`src/rtl/pw_symbol_decoder.sv`:
```
// Pulse-width symbol decoder: short high phase is 0, long is 1, frame ends on idle low.
// Optional PWDEC_GLITCH_FILTER_EN adds a 3-sample level filter after the synchronizer.
module pw_symbol_decoder #(
  parameter int unsigned T_THRESH   = 500,
  parameter int unsigned T_MIN_HIGH = 125,
  parameter int unsigned T_MAX_HIGH = 1125,
  parameter int unsigned T_IDLE_LOW = 1500,
  parameter int unsigned CW         = 12
) (
  input  logic       clk,
  input  logic       reset,
  input  logic       din,
  output logic [3:0] bits_out,
  output logic [2:0] count_out,
  output logic       valid,
  output logic       err,
  output logic       busy
);

  typedef enum logic [1:0] {
    IDLE  = 2'd0,
    HIGH  = 2'd1,
    LOW   = 2'd2,
    STUCK = 2'd3
  } state_t;

  localparam logic [CW-1:0] THR    = CW'(T_THRESH);
  localparam logic [CW-1:0] MINH   = CW'(T_MIN_HIGH);
  localparam logic [CW-1:0] MAXH_M = CW'(T_MAX_HIGH - 1);
  localparam logic [CW-1:0] IDLE_M = CW'(T_IDLE_LOW - 1);
  localparam logic [CW-1:0] ONE    = CW'(1);

  logic s1_q, s2_q;
  logic ds, ds_prev_q, rise;

  always_ff @(posedge clk or negedge reset) begin
    if (!reset) begin
      s1_q <= 1'b0;
      s2_q <= 1'b0;
    end else begin
      s1_q <= din;
      s2_q <= s1_q;
    end
  end

`ifdef PWDEC_GLITCH_FILTER_EN
  logic h1_q, h2_q, dsf_q;

  // ds follows only once the last three synchronized samples agree
  assign ds = (s2_q == h1_q && h1_q == h2_q) ? s2_q : dsf_q;

  always_ff @(posedge clk or negedge reset) begin
    if (!reset) begin
      h1_q  <= 1'b0;
      h2_q  <= 1'b0;
      dsf_q <= 1'b0;
    end else begin
      h1_q  <= s2_q;
      h2_q  <= h1_q;
      dsf_q <= ds;
    end
  end
`else
  assign ds = s2_q;
`endif

  always_ff @(posedge clk or negedge reset) begin
    if (!reset) ds_prev_q <= 1'b0;
    else        ds_prev_q <= ds;
  end

  assign rise = ds & ~ds_prev_q;

  state_t        state_q, state_d;
  logic [CW-1:0] hcnt_q, hcnt_d;
  logic [CW-1:0] lcnt_q, lcnt_d;
  logic [3:0]    store_q, store_d;
  logic [2:0]    nbits_q, nbits_d;
  logic          ferr_q, ferr_d;
  logic          valid_q, valid_d;
  logic [3:0]    bits_q, bits_d;
  logic [2:0]    cnt_q, cnt_d;
  logic          err_q, err_d;

  function automatic logic [CW-1:0] sat_inc(input logic [CW-1:0] c);
    return (c == '1) ? c : c + ONE;
  endfunction

  always_ff @(posedge clk or negedge reset) begin
    if (!reset) begin
      state_q <= IDLE;
      hcnt_q  <= '0;
      lcnt_q  <= '0;
      store_q <= '0;
      nbits_q <= '0;
      ferr_q  <= 1'b0;
      valid_q <= 1'b0;
      bits_q  <= '0;
      cnt_q   <= '0;
      err_q   <= 1'b0;
    end else begin
      state_q <= state_d;
      hcnt_q  <= hcnt_d;
      lcnt_q  <= lcnt_d;
      store_q <= store_d;
      nbits_q <= nbits_d;
      ferr_q  <= ferr_d;
      valid_q <= valid_d;
      bits_q  <= bits_d;
      cnt_q   <= cnt_d;
      err_q   <= err_d;
    end
  end

  always_comb begin
    state_d = state_q;
    hcnt_d  = hcnt_q;
    lcnt_d  = lcnt_q;
    store_d = store_q;
    nbits_d = nbits_q;
    ferr_d  = ferr_q;
    valid_d = 1'b0;
    bits_d  = bits_q;
    cnt_d   = cnt_q;
    err_d   = err_q;
    unique case (state_q)
      IDLE: begin
        if (rise) begin
          store_d = '0;
          nbits_d = '0;
          ferr_d  = 1'b0;
          hcnt_d  = ONE;
          state_d = HIGH;
        end
      end
      HIGH: begin
        if (ds) begin
          hcnt_d = sat_inc(hcnt_q);
          if (hcnt_q >= MAXH_M) begin
            valid_d = 1'b1;
            bits_d  = store_q;
            cnt_d   = nbits_q;
            err_d   = 1'b1;
            state_d = STUCK;
          end
        end else begin
          if (hcnt_q < MINH) begin
            ferr_d = 1'b1;
          end else if (nbits_q < 3'd4) begin
            store_d[nbits_q[1:0]] = (hcnt_q >= THR);
            nbits_d = nbits_q + 3'd1;
          end else begin
            ferr_d = 1'b1;
          end
          lcnt_d  = ONE;
          state_d = LOW;
        end
      end
      LOW: begin
        if (ds) begin
          hcnt_d  = ONE;
          state_d = HIGH;
        end else begin
          lcnt_d = sat_inc(lcnt_q);
          if (lcnt_q >= IDLE_M) begin
            valid_d = 1'b1;
            bits_d  = store_q;
            cnt_d   = nbits_q;
            err_d   = ferr_q;
            state_d = IDLE;
          end
        end
      end
      STUCK: begin
        if (!ds) state_d = IDLE;
      end
      default: state_d = IDLE;
    endcase
  end

  assign bits_out  = bits_q;
  assign count_out = cnt_q;
  assign valid     = valid_q;
  assign err       = err_q;
  assign busy      = (state_q != IDLE);

endmodule

```
`config.mk`:
```
export PLATFORM = asap7
export DESIGN_NAME = pw_symbol_decoder
export DESIGN_NICKNAME = d
export VERILOG_FILES = /design/src/rtl/pw_symbol_decoder.sv
export SDC_FILE = /design/constraint.sdc
export NUM_CORES = 1
export LEC_CHECK = 0
export BUFFER_PORTS_ARGS = -buffer_cell BUFx2_ASAP7_75t_R
export CORE_MARGIN = 2.5
export CORE_UTILIZATION = 30
export CORNER = BC
export CTS_CLUSTER_DIAMETER = 30
export DETAILED_ROUTE_END_ITERATION = 6
export PLACE_DENSITY = 0.53
export SYNTH_ARGS = -nofsm -noshare
export SYNTH_HDL_FRONTEND = slang
export SYNTH_SLANG_ARGS = --single-unit
```
`constraint.sdc`:
```
# times in ps, capacitances in fF
create_clock -name clk -period 270 [get_ports clk]
set_input_delay 27 -clock clk [delete_from_list [all_inputs] [get_ports clk]]
set_output_delay 27 -clock clk [all_outputs]
set_load 5 [all_outputs]
```
==> results of run 1 <==
[cells in the final DEF, fill, tap and decap left out, drive strengths merged, types with 7 or more instances in the layout]
cell type,n
TIEHI,46
OR2,7
AO21,15
AND2,21
OA21,15
OR3,17
OR4,9
NOR2,11
OA22,7
NAND2,13
DFFASRHQN,46
INV,36
AOI21,7
OAI21,13
BUF,24
[power breakdown]
part	total, mW	switching (mW)	internal [mW]	leakage, nW
clock network	0.176	0.0813	0.0943	0.837
registers	0.214	0.0312	0.183	4.76
logic	0.117	0.0670	0.0498	15.3
[path summary, 6_finish.rpt]
check,endpoint,cells after the start
hold / removal,s1_q,3
setup reg to reg,hcnt_q[11],5
setup / recovery,hcnt_q[11],5
min in group asynchronous,lcnt_q[8],1
hold reg to reg,ds,1
max in group asynchronous,hcnt_q[0],1
[worst reg2reg max path, delay by kind of cell (launching register included)]
| family | cells | stage delay, ps |
|---|---|---|
| simple gates | 2 | 69 |
| compound gates | 3 | 85 |
| flops | 1 | 62 |
[registers in the layout, indices dropped and copies added, names as in the netlist]
name,flops
lcnt_q,12
count_out,3
nbits_q,3
ds_prev_q,1
bits_out,4
hcnt_q,12
state_q,2
ferr_q,1
err,1
valid,1
store_q,4
ds,1
s1_q,1
[logic make-up after synthesis]
group	synth area share (%)
compound gates	22.4
other cells	0.115
simple gates	23.6
xor+xnor	2.10
buf+inv	6.08
flops	45.7
[what timing repair did]
action                    4_1_cts  5_1_grt
setup buffers                   0        0
hold buffers                    2        0
hold endpoints to repair        1        0
gates resized for setup         0        0
[synthesized netlist by cell type, drive strengths merged]
library cell   n
AOI22          1
DFFASRHQN     46
AND5           1
XNOR2          3
OR4            9
OAI21         13
NOR2          11
OR2            7
NOR3           1
AO21          15
AO211          1
AOI211         4
OAI22          1
AOI21          7
OR3           17
AND3           4
TIEHI          1
OR5            4
AND2          21
OA22           7
NAND3          2
OA21          15
NAND2         13
AND4           6
AO221          1
INV           36
OA211          4
AO32           3
AO33           1
BUF            9
XOR2           2
[metrics by stage]
| step | power (mW) | utilization (%) | hold slack (ps) |
|---|---|---|---|
| after floorplan | 0.326 | - | 10.1 |
| after global placement | 0.336 | 34.5 | 28.2 |
| after detailed placement | 0.337 | 34.5 | 28.2 |
| after CTS | 0.513 | 35.4 | 3.20 |
| after global routing | 0.526 | 35.4 | 2.55 |
| final | 0.507 | 35.4 | 4.28 |
[area by class of cell]
cell class                 instances  area [µm²]
fill                             615        80.3
multi-input combinational        174        18.4
sequential                        46        17.4
tap                               82        2.39
tie                               46        2.01
inverter                          36        1.59
timing repair buffer              16        1.20
clock buffer                       8        1.04
[layer usage]
metal  vias to the layer above  part of all wire [%]  GRT usage [%]  routed length (µm)
M1                         994                     -              -                   -
M4                           9                   5.9          0.919                  40
M3                          77                    46           5.95                 314
M5                           0                   2.1           1.02                  14
M2                        1426                    45           7.62                 308
M7                           -                     0              0                   0
M6                           0                     0              0                   0
==> results.sh, run 1 <==
export IMPL_cp_slowest_cell="DFFASRHQNx1"
export IMPL_yosys_area_top_type="DFFASRHQNx1"
export IMPL_die_area_um2=265
export IMPL_setup_viol=0
export IMPL_row_count=41
export IMPL_critPathLaunch="hcnt_q[0]"
export IMPL_drive_gt1_share_pct=26.7
export IMPL_place_area_um2=42.8
export IMPL_irDropWorstVdd_uv=4450
export IMPL_syn_cell_area_um2=38.2
export IMPL_die_h_um=16.3
export IMPL_fmax_ghz=4.40
export IMPL_yosys_warnings=1
export IMPL_drt_iter0_markers=36
export IMPL_avgViaCountPerCell=6.14
export IMPL_grt_max_degree=47
export IMPL_power_density_nw_per_um2=11500
export IMPL_gp_congestion=0.524
export IMPL_wire_per_inst_um=1.66
export IMPL_period_needed_ps=227
export IMPL_maxSlewViolCount=0
export IMPL_tightest_slew_ps=155
export IMPL_dp_cells=398
export IMPL_end_kind="register"
export IMPL_yosys_top_cells_area="DFFASRHQNx1 (46%), AND2x2 (4.8%), INVx1 (4.0%)"
export IMPL_fp_dieW_um=16.3
export IMPL_rr_startpoint="hcnt_q[0]"
export IMPL_fin_cells=408
export IMPL_clock_skew_ps=3.58
export IMPL_critPathArrivalTime_ps=258
export IMPL_drt_wl_total_um=678
export IMPL_globalRouteTotalUtil_pct=3.18
export IMPL_overflow=0
export IMPL_clkTransAtPathRegs_ps=19
export IMPL_start_util_pct=30.7
export IMPL_cp_top_family="compound AO/OA/AOI/OAI gates"
export IMPL_drc_errors=0
export IMPL_cts_sinks=46
export IMPL_drtAntennaViolNets=0
export IMPL_area_growth_pct=15.4
export IMPL_fin_setup_tns_ps=0
export IMPL_cts_max_level=2
export IMPL_core_area_um2=124
export IMPL_insertion_delay_ps=44
export IMPL_clock_root_buffer="BUFx4"
export IMPL_rsz0062_at_grt="no"
export IMPL_worst_slack_ps=42.6
export IMPL_path_buf_inv=0
export IMPL_cts_buffer_depth=2
export IMPL_status="finished clean"
export IMPL_critPathLaunchType="register"
export IMPL_crit_path_max_fanout=11
export IMPL_path_class="register to register"
export IMPL_cts_made_buffers=5
export IMPL_netlist_instances=266
export IMPL_vias=2506
export IMPL_cts_tree="built"
export IMPL_n_antenna_cell=0
export IMPL_final_area_um2=44.0
export IMPL_p_leak_nw=20.9
export IMPL_crit_path_frequent_cell="AO21x1"
export IMPL_crit_chain="OR4x1, NOR3x1, AO21x1, AO21x1, OA21x2"
export IMPL_ios=13
export IMPL_hold_path_class="primary input to register"
export IMPL_grt_pass1_wl_um=1110
export IMPL_pre_cts_ws_ps=46.6
export IMPL_synth_seq_cells=46
export IMPL_drt_first_pass_iters=3
export IMPL_r2r_slack_ps=43
export IMPL_slew_headroom_pct=51.6
export IMPL_yosysSeqAreaShare_pct=45.7
export IMPL_yosys_area_top_type_share_pct=45.7
export IMPL_synth_cell_types=35
export IMPL_required_ps=301
export IMPL_drv_cap=0
export IMPL_crit_path_max_incr_delay_ps=62
export IMPL_hpwl_um=501
export IMPL_fin_crit_sh_pct=84.2
export IMPL_grt_pass1_vias=2271
export IMPL_final_nets=328
export IMPL_syn_avg_cell_area_um2=0.143
export IMPL_hold_viol_final=0
export IMPL_io_buffers=12
export IMPL_min_from="din"
No activity file was read; power rests on OpenSTA's default activity.
==> run 2: changes to the inputs <==
Settings changed: PLACE_DENSITY 0.53 to 0.55.
Clock period 270 ps to 190 ps, I/O delays scaled along.
==> results.sh, run 2 (same netlist as run 1, synthesis figures left out) <==
export IMPL_top_regs="hcnt_q (12), lcnt_q (12)"
export IMPL_wl_m3_um=371
export IMPL_grt_pass1_vias=2641
export IMPL_area_growth_pct=30.2
export IMPL_overflow=0
export IMPL_fmax_ghz=5.05
export IMPL_drive_gt1_share_pct=40.3
export IMPL_clock_skew_ps=3.21
export IMPL_drt_wl_total_um=762
export IMPL_drt_first_pass_iters=3
export IMPL_cts_max_level=2
export IMPL_start_util_pct=30.7
export IMPL_die_area_um2=265
export IMPL_whs_ps=-1.47
export IMPL_route_m4_wl_um=43
export IMPL_slew_headroom_pct=48.4
export IMPL_multi_input_comb_area_um2=19.2
export IMPL_p_leak_nw=28.1
export IMPL_final_cell_mix="BUFx3 (51), DFFASRHQNx1 (46), TIEHIx1 (46), INVx1 (34), AND2x2 (21)"
export IMPL_setup_viol=20
export IMPL_fp_dieW_um=16.3
export IMPL_drtAntennaViolNets=0
export IMPL_cts_sinks=46
export IMPL_grt_pass1_wl_um=1270
export IMPL_rsz0062_at_grt="yes"
export IMPL_gp_congestion=0.528
export IMPL_worst_slack_ps=-8.20
export IMPL_wire_per_inst_um=1.64
export IMPL_r2r_cells=5
export IMPL_regArea_um2=17.4
export IMPL_power_density_nw_per_um2=14900
export IMPL_crit_path_max_fanout=4
export IMPL_cts_tree="built"
export IMPL_grt_max_degree=47
export IMPL_critPathLaunchType="register"
export IMPL_fin_crit_sh_pct=104
export IMPL_critPathLaunch="hcnt_q[6]"
export IMPL_period_needed_ps=198
export IMPL_hpwl_um=561
export IMPL_fin_setup_tns_ps=-46.7
export IMPL_cts_buffer_depth=2
export IMPL_ios=13
export IMPL_status="finished with violations"
export IMPL_cts_made_buffers=5
export IMPL_drv_cap=0
export IMPL_final_common_cell="BUFx3"
export IMPL_clock_root_buffer="BUFx4"
export IMPL_violations="negative hold slack, negative setup slack"
export IMPL_hold_path_class="primary input to asynchronous set/reset pin"
export IMPL_io_buffers=12
export IMPL_required_ps=230
export IMPL_end_kind="register"
export IMPL_row_count=41
export IMPL_top_layer="M5"
export IMPL_insertion_delay_ps=44
export IMPL_drt_m2_wl_um=333
export IMPL_die_h_um=16.3
export IMPL_hold_viol_final=5
export IMPL_n_antenna_cell=0
export IMPL_drc_errors=0
export IMPL_tightest_slew_ps=165
export IMPL_vias=2780
export IMPL_r2r_slack_ps=-8
export IMPL_clkTransAtPathRegs_ps=21
export IMPL_globalRouteTotalUtil_pct=3.61
export IMPL_avgViaCountPerCell=5.99
export IMPL_n_fill_cell=663
export IMPL_critPathArrivalTime_ps=238
export IMPL_core_area_um2=124
export IMPL_final_nets=384
export IMPL_rr_startpoint="hcnt_q[6]"
export IMPL_irDropWorstVdd_uv=4610
export IMPL_path_class="register to register"
export IMPL_drt_iter0_markers=52
export IMPL_timing_rr_end="store_q[3]"
export IMPL_maxSlewViolCount=0
==> run 2: power by group <==
group	leakage, nW	total [mW]	internal, mW	switching, mW
Sequential	4.76	0.286	0.260	0.0260
Combinational	22.8	0.258	0.125	0.133
Clock	0.516	0.198	0.0796	0.118
==> run 2: what timing repair did <==
| action | CTS | global route |
|---|---|---|
| setup buffers | 4 | 6 |
| endpoints found under the setup margin | 26 | 27 |
| hold buffers | 3 | 0 |
| hold endpoints to repair | 1 | 0 |
| pin swaps | 1 | 9 |
| cloned | 1 | 0 |
| gates resized for setup | 3 | 9 |
==> run 2: how the worst max path moves through the flow <==
stage | end | depth (start not counted)
5_1_grt | store_q[3] | 5
2_1_floorplan | store_q[3] | 5
3_5_place_dp | hcnt_q[11] | 7
3_3_place_gp | hcnt_q[11] | 7
6_report | store_q[3] | 5
4_1_cts | store_q[3] | 5
==> run 2: routing by layer <==
layer	GRT usage [%]	vias to the layer above
M7	0	-
M4	1.04	12
M5	0.989	0
M6	0	0
M3	7.12	85
M2	8.34	1574
M1	-	1109
==> run 2: layout make-up <==
cell class                 count  share of cell area, %
tap                           82                   4.81
clock inverter                 1                  0.147
sequential                    46                   35.1
multi-input combinational    175                   38.7
tie                           46                   4.05
clock buffer                   7                   1.32
timing repair buffer          71                   12.7
inverter                      36                   3.23
==> run 2: per-stage QoR <==
| stage | util (%) | power (mW) | cells | worst slack [ps] | cell area, µm² |
|---|---|---|---|---|---|
| 6_report | 40.0 | 0.743 | 464 | -8.20 | 49.7 |
| 5_1_grt | 40.0 | 0.773 | 464 | -10.3 | 49.7 |
| 4_1_cts | 39.2 | 0.739 | 458 | -6.95 | 48.8 |
| 3_5_place_dp | 37.9 | 0.526 | 442 | -5.32 | 47.1 |
| 3_3_place_gp | 37.9 | 0.524 | 442 | -6.25 | 47.1 |
| 2_1_floorplan | - | 0.466 | 311 | -9.64 | 40.4 |
==> run 2: worst max-delay path: stages, from the launching register on <==
cell and delay, ps:
DFFASRHQNx1 53, OR3x1 27, OR4x1 32, AO21x2 21
OR4x1 30, AO33x2 30
==> run 3: changes to the inputs <==
Settings changed: CORE_MARGIN 2.5 to 1, SETUP_SLACK_MARGIN set to 50.0.
==> results.sh, run 3 (same netlist as run 1, synthesis figures left out) <==
export IMPL_slew_headroom_pct=73.9
export IMPL_p_int_uw=467
export IMPL_cts_sinks=46
export IMPL_start_util_pct=30.7
export IMPL_whs_ps=6.56
export IMPL_hpwl_um=533
export IMPL_cts_made_buffers=5
export IMPL_final_cell_mix="BUFx3 (68), DFFASRHQNx1 (46), TIEHIx1 (46), INVx1 (34), AND2x2 (18)"
export IMPL_crit_path_max_fanout=4
export IMPL_die_area_um2=176
export IMPL_grt_pass1_wl_um=1200
export IMPL_drt_iter0_markers=73
export IMPL_status="finished with violations"
export IMPL_cts_tree="built"
export IMPL_drive_gt1_share_pct=43.1
export IMPL_final_common_cell="BUFx3"
export IMPL_critPathLaunchType="register"
export IMPL_critPathArrivalTime_ps=233
export IMPL_power_switching_uw=287
export IMPL_fin_setup_tns_ps=-2.93
export IMPL_period_needed_ps=193
export IMPL_critPathLaunch="hcnt_q[6]"
export IMPL_worst_slack_ps=-2.93
export IMPL_rr_startpoint="hcnt_q[6]"
export IMPL_fp_dieW_um=13.3
export IMPL_clock_power_share_pct=26.8
export IMPL_drt_first_pass_iters=4
export IMPL_core_area_um2=124
export IMPL_r2r_cells=5
export IMPL_n_fill_cell=662
export IMPL_fmax_ghz=5.18
export IMPL_clkTransAtPathRegs_ps=21
export IMPL_fin_crit_sh_pct=102
export IMPL_cts_buffer_depth=2
export IMPL_globalRouteTotalUtil_pct=5.12
export IMPL_area_growth_pct=35.0
export IMPL_hold_path_class="primary input to asynchronous set/reset pin"
export IMPL_violations="negative setup slack"
export IMPL_drv_cap=0
export IMPL_required_ps=230
export IMPL_p_comb_share_pct=35.3
export IMPL_rsz0062_at_grt="yes"
export IMPL_r2r_slack_ps=-3
export IMPL_setup_viol=1
export IMPL_p_leak_nw=30.6
export IMPL_clock_root_buffer="BUFx4"
export IMPL_power_density_nw_per_um2=14600
export IMPL_final_nets=399
export IMPL_top_regs="hcnt_q (12), lcnt_q (12)"
export IMPL_cts_max_level=2
export IMPL_path_class="register to register"
export IMPL_vias=2803
export IMPL_end_kind="register"
export IMPL_wire_per_inst_um=1.48
export IMPL_ios=13
export IMPL_timing_rr_end="store_q[3]"
export IMPL_hold_viol_final=0
export IMPL_grt_pass1_vias=2610
export IMPL_row_count=41
export IMPL_avgViaCountPerCell=5.85
export IMPL_crit_path_end="store_q[3]"
export IMPL_overflow=0
export IMPL_tightest_slew_ps=83.6
export IMPL_gp_congestion=0.523
export IMPL_insertion_delay_ps=44
export IMPL_grt_max_degree=24
export IMPL_irDropWorstVdd_uv=5130
export IMPL_clock_skew_ps=3.25
export IMPL_io_buffers=12
export IMPL_p_sw_share_pct=38.0
export IMPL_drtAntennaViolNets=0
export IMPL_n_antenna_cell=0
export IMPL_maxSlewViolCount=0
export IMPL_die_h_um=13.3
export IMPL_drc_errors=0
export IMPL_power_frac_seq_pct=37.9
export IMPL_drt_wl_total_um=707
## run 3: timing repair
item                                   CTS  global route
endpoints found under the hold margin   27             0
pin swaps                               29            11
hold buffers                             6             0
setup buffers                           18             5
setup endpoints to repair               45            51
gates resized for setup                 15            14
## run 3: per-layer routing
metal  wire length (µm)  share of wire [%]  global-route usage, %
M7                    0                  0                      0
M6                    0                  0                      0
M3                  341                 48                   9.74
M5                   10                1.4                   1.28
M4                   35                5.0                   1.45
M2                  320                 45                   12.7
## run 3: power groups by stage
stage                     Combinational [mW]  Clock (mW)  Sequential [mW]
final                                  0.267       0.202            0.286
after global routing                   0.280       0.219            0.288
after CTS                              0.266       0.209            0.286
after detailed placement               0.242           0            0.294
after global placement                 0.241           0            0.293
after floorplan                        0.179           0            0.293
## run 3: worst max-delay path, cell delays in order (launching register included)
cell	delay (ps)
DFFASRHQNx1	50
OR3x1	26
OR4x1	31
AO21x2	20
OR4x1	30
AO33x2	30
## run 3: area by class of cell
cell class	instances	area [µm²]	share of cell area, %
flip-flops and latches	46	17.4	33.9
repair buffers	87	8.00	15.5
tie cells	46	2.01	3.91
clock inverters	3	0.248	0.481
multi-input cells	174	19.2	37.4
well taps	82	2.39	4.64
clock buffers	5	0.510	0.991
inverters	36	1.65	3.20
## run 3: through the flow
step	worst slack [ps]	cell area (µm²)	util (%)	std cells	total power, mW
CTS	-1.33	50.7	40.7	474	0.762
finish	-2.93	51.5	41.4	479	0.754
global route	-7.10	51.5	41.4	479	0.787
global placement	-2.44	47.4	38.1	442	0.534
detailed placement	-2.05	47.4	38.1	442	0.535
floorplan	-8.83	40.7	-	311	0.471
## run 3: worst min path at each step
| stage | to | slack, ps | cells past startpoint |
|---|---|---|---|
| floorplan | bits_out[0] | 2 | 0 |
| global placement | s1_q | 20 | 1 |
| detailed placement | s1_q | 20 | 1 |
| CTS | s1_q | 6 | 4 |
| global route | s1_q | 5 | 4 |
| finish | lcnt_q[3] | 7 | 3 |
